File: src/rtl/instr_fetch.sv
// Instruction fetch unit: issues word reads to instruction memory, holds the
// fetched word until the consumer acknowledges it, and handles redirects and request timeouts.
module instr_fetch #(
  parameter logic [15:0] RESET_PC = 16'h0000,
  parameter int unsigned TIMEOUT  = 15
) (
  input  logic        clk,
  input  logic        rstIn,
  output logic        imem_req,
  output logic [15:0] imem_addr,
  input  logic        imem_rdy,
  input  logic [31:0] imem_data,
  output logic [31:0] iw,
  output logic [6:0]  IW2Contr,
  output logic [15:0] pcOut,
  output logic        iw_valid,
  input  logic        iw_ack,
  input  logic        redirect,
  input  logic [15:0] redirect_pc,
  output logic        fetch_err
);

  localparam int WCW = ($clog2(TIMEOUT + 1) > 4) ? $clog2(TIMEOUT + 1) : 4;

  localparam logic [1:0] IDLE = 2'd0;
  localparam logic [1:0] REQ  = 2'd1;
  localparam logic [1:0] HOLD = 2'd2;

  logic [1:0]     state;
  logic [15:0]    fetch_pc;
  logic [WCW-1:0] wcnt;
  logic           wait_expired;

  assign wait_expired = (int'(wcnt) + 1) >= int'(TIMEOUT);

  // Redirect overrides every state; any response arriving with it is dropped.
  always_ff @(posedge clk or posedge rstIn) begin
    if (rstIn) begin
      state     <= IDLE;
      fetch_pc  <= RESET_PC;
      iw        <= '0;
      pcOut     <= RESET_PC;
      wcnt      <= '0;
      fetch_err <= 1'b0;
    end else begin
      fetch_err <= 1'b0;
      if (redirect) begin
        fetch_pc <= redirect_pc;
        state    <= REQ;
        wcnt     <= '0;
      end else begin
        case (state)
          IDLE: state <= REQ;
          REQ: begin
            if (imem_rdy) begin
              iw       <= imem_data;
              pcOut    <= fetch_pc;
              fetch_pc <= fetch_pc + 16'd1;
              state    <= HOLD;
              wcnt     <= '0;
            end else if (wait_expired) begin
              // Retry the same address after flagging the timeout.
              fetch_err <= 1'b1;
              wcnt      <= '0;
            end else begin
              wcnt <= wcnt + 1'b1;
            end
          end
          HOLD: if (iw_ack) state <= REQ;
          default: state <= IDLE;
        endcase
      end
    end
  end

  assign imem_req  = (state == REQ);
  assign imem_addr = fetch_pc;
  assign iw_valid  = (state == HOLD);
  assign IW2Contr  = iw[31:25];

endmodule

File: config.mk
export PLATFORM = ihp-sg13g2
export DESIGN_NAME = instr_fetch
export DESIGN_NICKNAME = d
export VERILOG_FILES = /design/src/rtl/instr_fetch.sv
export SDC_FILE = /design/constraint.sdc
export NUM_CORES = 1
export LEC_CHECK = 0
export ABC_AREA = 1
export CORE_MARGIN = 30
export CORE_UTILIZATION = 25
export CTS_BUF_LIST = sg13g2_buf_16
export DETAILED_ROUTE_END_ITERATION = 8
export DONT_BUFFER_PORTS = 1
export PLACE_DENSITY = 0.38
export SYNTH_ARGS = -nofsm -noshare
export SYNTH_HDL_FRONTEND = slang
export SYNTH_SLANG_ARGS = --single-unit
File: constraint.sdc
create_clock -name clk -period 4.85 [get_ports clk]
set_input_delay 0.97 -clock clk [delete_from_list [all_inputs] [get_ports clk]]
set_output_delay 0.97 -clock clk [all_outputs]
set_load 0.02 [all_outputs]
==> run metrics, run 1 <==
clock skew 0.0107 ns; final worst path period need 1.93 ns; Die Y-Extent 210 um; Arr. time, crit path 1.96 ns; final setup margin 2.92 ns; slowest stage cell, crit path buf_1; io pins 127; Hold WC Path Type register to register; Via Count 2142; Worst R2R Start imem_addr[3]$_DFFE_PP0P_; most frequent CP cell buf_1; Final #Nets 381; Layout Area Growth over Synthesis 15.2%; WL final 13.9 mm; Max Cap Violations 0; Worst setup EP type async pin; Die X-Extent 210 um; P_leak 1010 nW; Netlist cell types 20; failing checks fanout limit; CTS buffer count 17; final hold vios 0; number of global-route vias before repair 2365; Synth warnings 1; status finished with violations; Wirelength per Cell 41.5 um; worst slack at placement 2.65 ns; CP startpoint kind primary input; Remaining DRCs 0; fmax 0.519 GHz; first-pass GRT wire length 19.9 mm; largest net degree at the start of global routing 24; RSZ-0062 raised after global routing no; Worst-Skew Late Latency 0.22 ns; dpl cell area 5670 um2; ANT nets after route 0; CP Cell Sequence inv_1 > buf_1 > buf_1 > buf_1 > buf_1; Worst Tran Pin Value 0.371 ns; Port Buf Inserts 0; antenna cells 0; PD cells 299 nW/um2; H-Tree Depth 4; Final period util 39.7%; # rows 39; total nets after synthesis 357; Peak VDD IR 3.29 mV; Crit Path Category primary input to async pin; DR vias/cell 6.39; CTS tree built; Die Area 44100 um2; worst reg2reg setup slack 3.04 ns; maximum clock insertion buffer count 2; worst hold slack 0.303 ns; Synth Area per Inst 18.5 um2; Filler cells 1459; total track usage 4.36%; CTS Root Cell buf_16; antenna violations before repair 0; crit-path max FO 8; Mapped Cells 304; WP data required 4.88 ns; Initial Utilization 25.5%; share of layout cells above drive strength 1 7.16%; RD Place Congestion 0.535; crit-path max cell delay 0.26 ns; drt pass-1 iters 4; post-route design area 6490 um2; cell area after synthesis 5630 um2; Pins Over Slew Limit 0; post-DP HPWL 11.3 mm; area of the core 22100 um2; Clk pin slew, worst setup/hold paths 0.02 ns; Setup Viol. Count Final 0; hold_sp wcnt[3]$_DFFE_PP0P_; Post-CTS Setup Inserts 0; gr ovfl total 0; # Taps 0; Post-CTS Hold Buffers 0; sequential share of the synthesized area 61.7%; Sum Neg Setup Slack 0 ns; clock sinks 71; max-fanout violation count 1; relative slew slack 85.2%; initial DRC count 85; CTS-repair resized insts 0; register bit total from synthesis 71; start point of the critical path rstIn
[state kept, by name (all words and copies together), names as in the netlist]
name	flops
fetch_err	1
imem_addr	16
iw	32
pcOut	16
state	2
wcnt	4
[kinds of logic after synthesis]
kind of cell	synth area share, %
simple gates	17.3
flops	61.7
buf+inv	5.73
mux	10.3
compound gates	4.89
[critical path: cells and delay by family]
kind / cells / cell delay (ns)
buffers and inverters: 5 / 0.98
[cell usage after synthesis]
master	instances	area (um2)
and3_1	1	12.7
nand2_2	3	32.7
inv_1	34	185
nor2_1	17	123
nand4_1	2	21.8
nand3_1	26	236
o21ai_1	18	163
inv_2	1	7.26
nor2b_1	1	9.07
a21oi_1	6	54.4
nand2b_1	2	18.1
dfrbpq_1	71	3480
nor3_1	3	27.2
mux2_1	32	581
a22oi_1	3	32.5
nor3_2	3	49.0
nand2_1	60	435
buf_1	18	131
a21o_1	2	25.4
nor4_1	1	10.9
[cell usage in the layout (no fill, tap or decap), drive strengths merged]
cell type  count
nor4           1
a21oi          6
mux2          32
nand2         63
dfrbpq        71
buf           40
a21o           2
nor2b          1
nand3         26
and3           1
nor3           6
nand4          2
a22oi          3
nor2          17
nand2b         2
o21ai         18
inv           44
[layout make-up]
| class | instances | area (um2) | share of cell area (%) |
|---|---|---|---|
| repair buffers | 23 | 167 | 2.57 |
| multi-input cells | 180 | 1830 | 28.2 |
| clock buffers | 17 | 771 | 11.9 |
| flip-flops and latches | 71 | 3480 | 53.6 |
| inverters | 35 | 192 | 2.96 |
| clock inverters | 9 | 49.0 | 0.755 |
[through the flow]
| step | std cells | power, mW | util [%] |
|---|---|---|---|
| after floorplan | 304 | 1.18 | - |
| after global placement | 309 | 1.24 | 25.7 |
| after detailed placement | 309 | 1.24 | 25.7 |
| after CTS | 335 | 1.97 | 29.4 |
| after global routing | 335 | 2.03 | 29.4 |
| final | 335 | 1.94 | 29.4 |
[power breakdown]
part           total (mW)  switching (mW)  internal (mW)
clock               0.717           0.206          0.510
combinational       0.127          0.0664         0.0609
sequential           1.09           0.145          0.949
[final timing paths]
kind	end	depth (start not counted)
hold reg to reg	wcnt[3]$_DFFE_PP0P_	2
max in group clk	iw[7]$_DFFE_PP0P_	7
setup reg to reg	imem_addr[15]$_DFFE_PP0P_	11
hold / removal	wcnt[3]$_DFFE_PP0P_	2
min in group asynchronous	wcnt[2]$_DFFE_PP0P_	1
setup / recovery	imem_addr[11]$_DFFE_PP0P_	5
[per-layer routing]
metal	GRT usage [%]	vias up	routed length (um)
Metal5	0	-	0
Metal1	-	1100	-
Metal4	0	0	58
Metal2	10.4	1036	7350
Metal3	7.32	6	6480
No activity file was read; power rests on OpenSTA's default activity.
==> run 2, diff against run 1 <==
- ABC_AREA: 1 -> 0
- PLACE_DENSITY: 0.38 -> 0.4
- clock period: 4.85 -> 1.74 ns (I/O delays scaled with it)
==> run metrics, run 2 <==
share of layout cells above drive strength 1 8.45% (was 7.16%); largest register by flop count iw (unchanged); Main synth FF type dfrbpq_1 (unchanged); Final period util 73.8%; Clk pin slew, worst setup/hold paths 0.02 ns (about the same); Synth area leaders dfrbpq_1 60%, mux2_1 15%, o21ai_1 3.0% (was dfrbpq_1 62%, mux2_1 10%, nand2_1 7.7%); Netlist cell types 27 (was 20); relative slew slack 88.2% (was 85.2%); Via Count 1959 (was 2142); first-pass GRT wire length 19.0 mm (was 19.9 mm); crit-path max cell delay 0.33 ns (was 0.26 ns); RD Place Congestion 0.570 (was 0.535); Die Y-Extent 212 um (was 210 um); max-fanout violation count 1 (unchanged); crit-path max FO 8 (unchanged); maximum clock insertion buffer count 2 (unchanged); Synth warnings 1 (unchanged); gr ovfl total 0 (unchanged); post-route design area 6580 um2 (was 6490 um2); worst hold slack 0.193 ns (was 0.303 ns); Die X-Extent 212 um (was 210 um); io pins 127 (unchanged); CP startpoint kind register (was primary input); cell area after synthesis 5770 um2 (was 5630 um2); Remaining DRCs 0 (unchanged); PD cells 808 nW/um2 (was 299 nW/um2); failing checks fanout limit (unchanged); final hold vios 0 (unchanged); final worst path period need 1.28 ns; ANT nets after route 0 (unchanged); total track usage 4.13% (was 4.36%); Synth Area per Inst 21.7 um2 (was 18.5 um2); post-DP HPWL 10.9 mm (was 11.3 mm); most common cell after layout, fill and taps aside dfrbpq_1 (unchanged); CTS Root Cell buf_16 (unchanged); most frequent CP cell nand4_1 (was buf_1); Max Cap Violations 0 (unchanged); Worst-Skew Late Latency 0.22 ns (about the same); Arr. time, crit path 1.38 ns (was 1.96 ns); WP data required 1.83 ns (was 4.88 ns); Hold WC Path Type primary input to register (was register to register); Worst setup EP type register (was async pin); Final #Nets 342 (was 381); sequential share of the synthesized area 60.2% (was 61.7%); area of the core 22900 um2 (was 22100 um2); Pins Over Slew Limit 0 (unchanged); largest net degree at the start of global routing 46 (was 24); CTS tree built (unchanged); number of global-route vias before repair 2092 (was 2365); Worst Tran Pin Value 0.297 ns (was 0.371 ns); wire length on Metal4 62 um (was 58 um); Metal2 WL 6.59 mm (was 7.35 mm); antenna violations before repair 0 (unchanged); drt pass-1 iters 4 (unchanged); initial DRC count 71 (was 85); Post-CTS Hold Buffers 0 (unchanged); fmax 0.778 GHz; post-synth top area cell dfrbpq_1 (unchanged); clock sinks 71 (unchanged); status finished with violations (unchanged); Wirelength per Cell 45.8 um (was 41.5 um); CTS buffer count 17 (unchanged); Die Area 44900 um2 (was 44100 um2); slowest stage cell, crit path nand4_1 (was buf_1); Filler cells 1493 (was 1459); Peak VDD IR 10.7 mV (was 3.29 mV); Post-CTS Setup Inserts 0 (unchanged); register bit total from synthesis 71 (unchanged); # Taps 0 (unchanged); WL final 13.6 mm (was 13.9 mm); dpl cell area 5760 um2 (was 5670 um2); Sum Neg Setup Slack 0 ns (unchanged); RSZ-0062 raised after global routing no (unchanged); Port Buf Inserts 0 (unchanged); Yosys top cell area share 60.2% (was 61.7%); antenna cells 0 (unchanged); Layout Area Growth over Synthesis 13.9% (was 15.2%); commonest cells after routing, fill and taps aside 71 x dfrbpq_1, 49 x mux2_1, 20 x buf_1 (was 71 x dfrbpq_1, 60 x nand2_1, 43 x inv_1); max reg flops 32 (unchanged); PnR Total Power 5.31 mW (was 1.94 mW); Mapped Cells 266 (was 304); Crit Path Category register to register (was primary input to async pin); Initial Utilization 25.2% (was 25.5%); total nets after synthesis 319 (was 357); P_leak 1070 nW (was 1010 nW); DR vias/cell 6.62 (was 6.39); # rows 40 (was 39); Setup Viol. Count Final 0 (unchanged); clock skew 0.00901 ns (was 0.0107 ns); most frequent cells after synthesis 71 x dfrbpq_1, 49 x mux2_1, 19 x nand2_1, 19 x o21ai_1, 14 x buf_1 (was 71 x dfrbpq_1, 60 x nand2_1, 34 x inv_1); H-Tree Depth 4 (unchanged); most numerous cell in the Yosys netlist dfrbpq_1 (unchanged); CP Cell Sequence nand4_1 > or2_1 > or4_1 > nand4_1 (was inv_1 > buf_1 > buf_1 > buf_1 > buf_1); CTS-repair resized insts 0 (unchanged); routed length on Metal3 6.91 mm (was 6.48 mm)
[run 2: changes by cell type after synthesis, sizes merged, moves of 3 or more]
cell	previous run	this run
buf	18	22
inv	35	9
nor4	1	8
xor2	0	3
nand3	26	9
nand2b	2	5
nand2	63	19
nor2b	1	5
or4	0	4
xnor2	0	8
or2	0	3
nor2	17	8
mux2	32	49
[run 2: critical path, delay by kind of cell, from the launching register on]
| family | cells | cell delay, ns |
|---|---|---|
| simple gates | 4 | 0.87 |
| flops | 1 | 0.29 |
[run 2: power by group]
part	internal (mW)	switching, mW	total [mW]
sequential	2.60	0.398	3.00
clock	1.42	0.578	2.00
combinational	0.194	0.117	0.311
[run 2: final cells by class]
type	count	area, um2	area share [%]
Sequential cell	71	3480	52.9
Multi-Input combinational cell	164	2010	30.6
Clock buffer	17	771	11.7
Timing Repair Buffer	26	214	3.26
Inverter	9	50.8	0.773
Clock inverter	9	49.0	0.745
[run 2: metrics by stage]
stage | worst slack, ns | instances | utilization [%]
final | 0.455 | 296 | 28.7
after CTS | 0.428 | 296 | 28.7
after global placement | 0.410 | 270 | 25.1
after global routing | 0.311 | 296 | 28.7
after detailed placement | 0.376 | 270 | 25.1
after floorplan | 0.568 | 266 | -
[run 2: worst paths after layout]
| check | from | to | slack, ns | cells after the start |
|---|---|---|---|---|
| min reg2reg | wcnt[3]$_DFFE_PP0P_ | wcnt[3]$_DFFE_PP0P_ | 0.32 | 2 |
| max | imem_addr[5]$_DFFE_PP0P_ | imem_addr[15]$_DFFE_PP0P_ | 0.46 | 4 |
| min in group asynchronous | rstIn | iw[9]$_DFFE_PP0P_ | 0.33 | 1 |
| min | redirect | wcnt[2]$_DFFE_PP0P_ | 0.19 | 1 |
| max reg2reg | imem_addr[5]$_DFFE_PP0P_ | imem_addr[15]$_DFFE_PP0P_ | 0.46 | 4 |
| max in group asynchronous | rstIn | imem_addr[0]$_DFFE_PP0P_ | 0.91 | 3 |
[run 2: cells by family after synthesis]
group | share of synthesized area [%]
buffers and inverters | 4.90
muxes | 15.4
DFF | 60.2
xor gates and xnor gates | 2.77
AOI/OAI and AO/OA | 4.59
and+or+nand+nor | 12.1
[run 2: metal layers]
layer	part of all wire (%)	global-route usage, %
Metal3	51	7.50
Metal2	49	9.18
Metal5	0	0
Metal4	0.46	0
==> run 3, diff against run 2 <==
- clock period: 1.74 -> 1.1 ns (I/O delays scaled with it)
==> run metrics, run 3 (same netlist as run 2, synthesis figures left out) <==
worst slack at placement 0.0196 ns (was 0.376 ns); ANT nets after route 0 (unchanged); placed insts 289 (was 270); H-Tree Depth 4 (unchanged); crit-path max cell delay 0.17 ns (was 0.33 ns); most common cell after layout, fill and taps aside dfrbpq_1 (unchanged); Post-CTS Hold Buffers 0 (unchanged); commonest cells after routing, fill and taps aside 71 x dfrbpq_1, 49 x mux2_1, 27 x buf_1 (was 71 x dfrbpq_1, 49 x mux2_1, 20 x buf_1); dpl cell area 6030 um2 (was 5760 um2); area of the core 22900 um2 (unchanged); Final #Nets 361 (was 342); Post-CTS Setup Inserts 0 (unchanged); Worst-Skew Late Latency 0.22 ns (about the same); RSZ-0062 raised after global routing no (unchanged); final setup margin 0.0831 ns (was 0.455 ns); clock skew 0.0154 ns (was 0.00901 ns); slowest stage cell, crit path dfrbpq_1 (was nand4_1); Via Count 2060 (was 1959); CP Cell Sequence buf_1 > nand2b_1 > inv_1 > buf_2 (was nand4_1 > or2_1 > or4_1 > nand4_1); Sum Neg Setup Slack 0 ns (unchanged); post-route design area 6860 um2 (was 6580 um2); CTS tree built (unchanged); CTS Root Cell buf_16 (unchanged); # Taps 0 (unchanged); CP bufs+invs 3 (was 0); share of layout cells above drive strength 1 12.4% (was 8.45%); routed length on Metal3 6.92 mm (was 6.91 mm); Setup Viol. Count Final 0 (unchanged); Die Area 44900 um2 (unchanged); post-DP HPWL 11.1 mm (was 10.9 mm); number of global-route vias before repair 2292 (was 2092); largest net degree at the start of global routing 46 (unchanged); Initial Utilization 25.2% (unchanged); Layout Area Growth over Synthesis 18.8% (was 13.9%); family with the most delay on the worst path buffers and inverters (was simple AND/OR/NAND/NOR gates); Arr. time, crit path 0.80 ns (was 1.38 ns); total track usage 4.17% (was 4.13%); max-fanout violation count 1 (unchanged); Port Buf Inserts 0 (unchanged); Die X-Extent 212 um (unchanged); Remaining DRCs 0 (unchanged); largest register by flop count iw (unchanged); Worst Tran Pin Value 0.230 ns (was 0.297 ns); RD Place Congestion 0.567 (was 0.570); gr ovfl total 0 (unchanged); Peak VDD IR 6.58 mV (was 10.7 mV); antenna violations before repair 0 (unchanged); antenna cells 0 (unchanged); io pins 127 (unchanged); CTS buffer count 17 (unchanged); maximum clock insertion buffer count 2 (unchanged); wire length on Metal4 2 um (was 62 um); clock sinks 71 (unchanged); fmax 0.983 GHz; Clk pin slew, worst setup/hold paths 0.02 ns (about the same); WP data required 0.88 ns (was 1.83 ns); Hold WC Path Type primary input to register (unchanged); crit-path max FO 4 (was 8); Wirelength per Cell 44.0 um (was 45.8 um); final hold vios 0 (unchanged); status finished with violations (unchanged); final worst path period need 1.02 ns; PD cells 1230 nW/um2 (was 808 nW/um2); Die Y-Extent 212 um (unchanged); # rows 40 (unchanged); drt pass-1 iters 3 (was 4); clock share of power 37.4% (was 37.7%); P_leak 1050 nW (was 1070 nW); max reg flops 32 (unchanged); WL final 13.9 mm (was 13.6 mm); Internal Power 6.72 mW (was 4.22 mW); Switching Share 20.6% (about the same); first-pass GRT wire length 19.4 mm (was 19.0 mm); PnR Total Power 8.47 mW (was 5.31 mW); Sw Pwr 1.74 mW (was 1.09 mW); initial DRC count 50 (was 71); Crit Path Category register to output port (was register to register); CP startpoint kind register (unchanged); Comb pwr share 7.4% (was 5.9%); Post-Layout Cell Count 315 (was 296); Pins Over Slew Limit 0 (unchanged); Worst setup EP type output port (was register); Metal2 WL 6.94 mm (was 6.59 mm); DR vias/cell 6.54 (was 6.62); sequential power share 55.2% (was 56.5%); Final period util 92.4%; Max Cap Violations 0 (unchanged); failing checks fanout limit (unchanged); relative slew slack 90.8% (was 88.2%)
[run 3: cell types whose count changed in the layout (fill, tap and decap cells not counted), sizes merged]
cell  before  now
buf       43   62
[run 3: area by class of cell]
type	count	area, um2
fill	1497	16100
sequential	71	3480
multi-input combinational	164	2020
clock buffer	17	771
timing repair buffer	45	486
inverter	9	50.8
clock inverter	9	49.0
[run 3: final timing paths]
path | from | to | slack [ns] | depth (start not counted)
min in group asynchronous | rstIn | iw[17]$_DFFE_PP0P_ | 0.23 | 1
setup reg to reg | state[1]$_DFFE_PP0P_ | iw[2]$_DFFE_PP0P_ | 0.09 | 6
setup / recovery | state[1]$_DFFE_PP0P_ | imem_req | 0.08 | 4
max in group asynchronous | rstIn | pcOut[2]$_DFFE_PP0P_ | 0.53 | 3
hold reg to reg | wcnt[3]$_DFFE_PP0P_ | wcnt[3]$_DFFE_PP0P_ | 0.33 | 2
hold / removal | imem_rdy | fetch_err$_DFF_PP0_ | 0.08 | 1
[run 3: power groups by stage]
stage / clock [mW] / sequential (mW) / combinational, mW
after floorplan: 0 / 4.58 / 0.497
after global placement: 0 / 4.73 / 0.632
after detailed placement: 0 / 4.73 / 0.637
after CTS: 3.24 / 4.71 / 0.644
after global routing: 3.34 / 4.74 / 0.697
final: 3.17 / 4.67 / 0.626
[run 3: what timing repair did]
action | CTS | global route
endpoints found under the hold margin | 0 | 0
gates resized for setup | 0 | 3
endpoints found under the setup margin | 0 | 3
[run 3: per-stage QoR]
stage	hold WS, ns	util, %
6_report	0.0786	29.9
3_5_place_dp	0.297	26.3
5_1_grt	0.0569	29.9
4_1_cts	0.0750	29.8
3_3_place_gp	0.298	26.3
2_1_floorplan	0.296	-
[run 3: worst register-to-register path, stage delays in order, from the launching register on]
cell and delay [ns]:
dfrbpq_1 0.17, nand3b_1 0.12, buf_4 0.11, nor2_2 0.10, buf_8 0.11, buf_4 0.12, mux2_1 0.16
[run 3: metal layers]
layer | track usage, % | vias up | share of wire [%]
Metal1 | - | 1069 | -
Metal2 | 9.32 | 989 | 50
Metal3 | 7.51 | 2 | 50
Metal5 | 0 | - | 0
Metal4 | 0 | 0 | 0.014
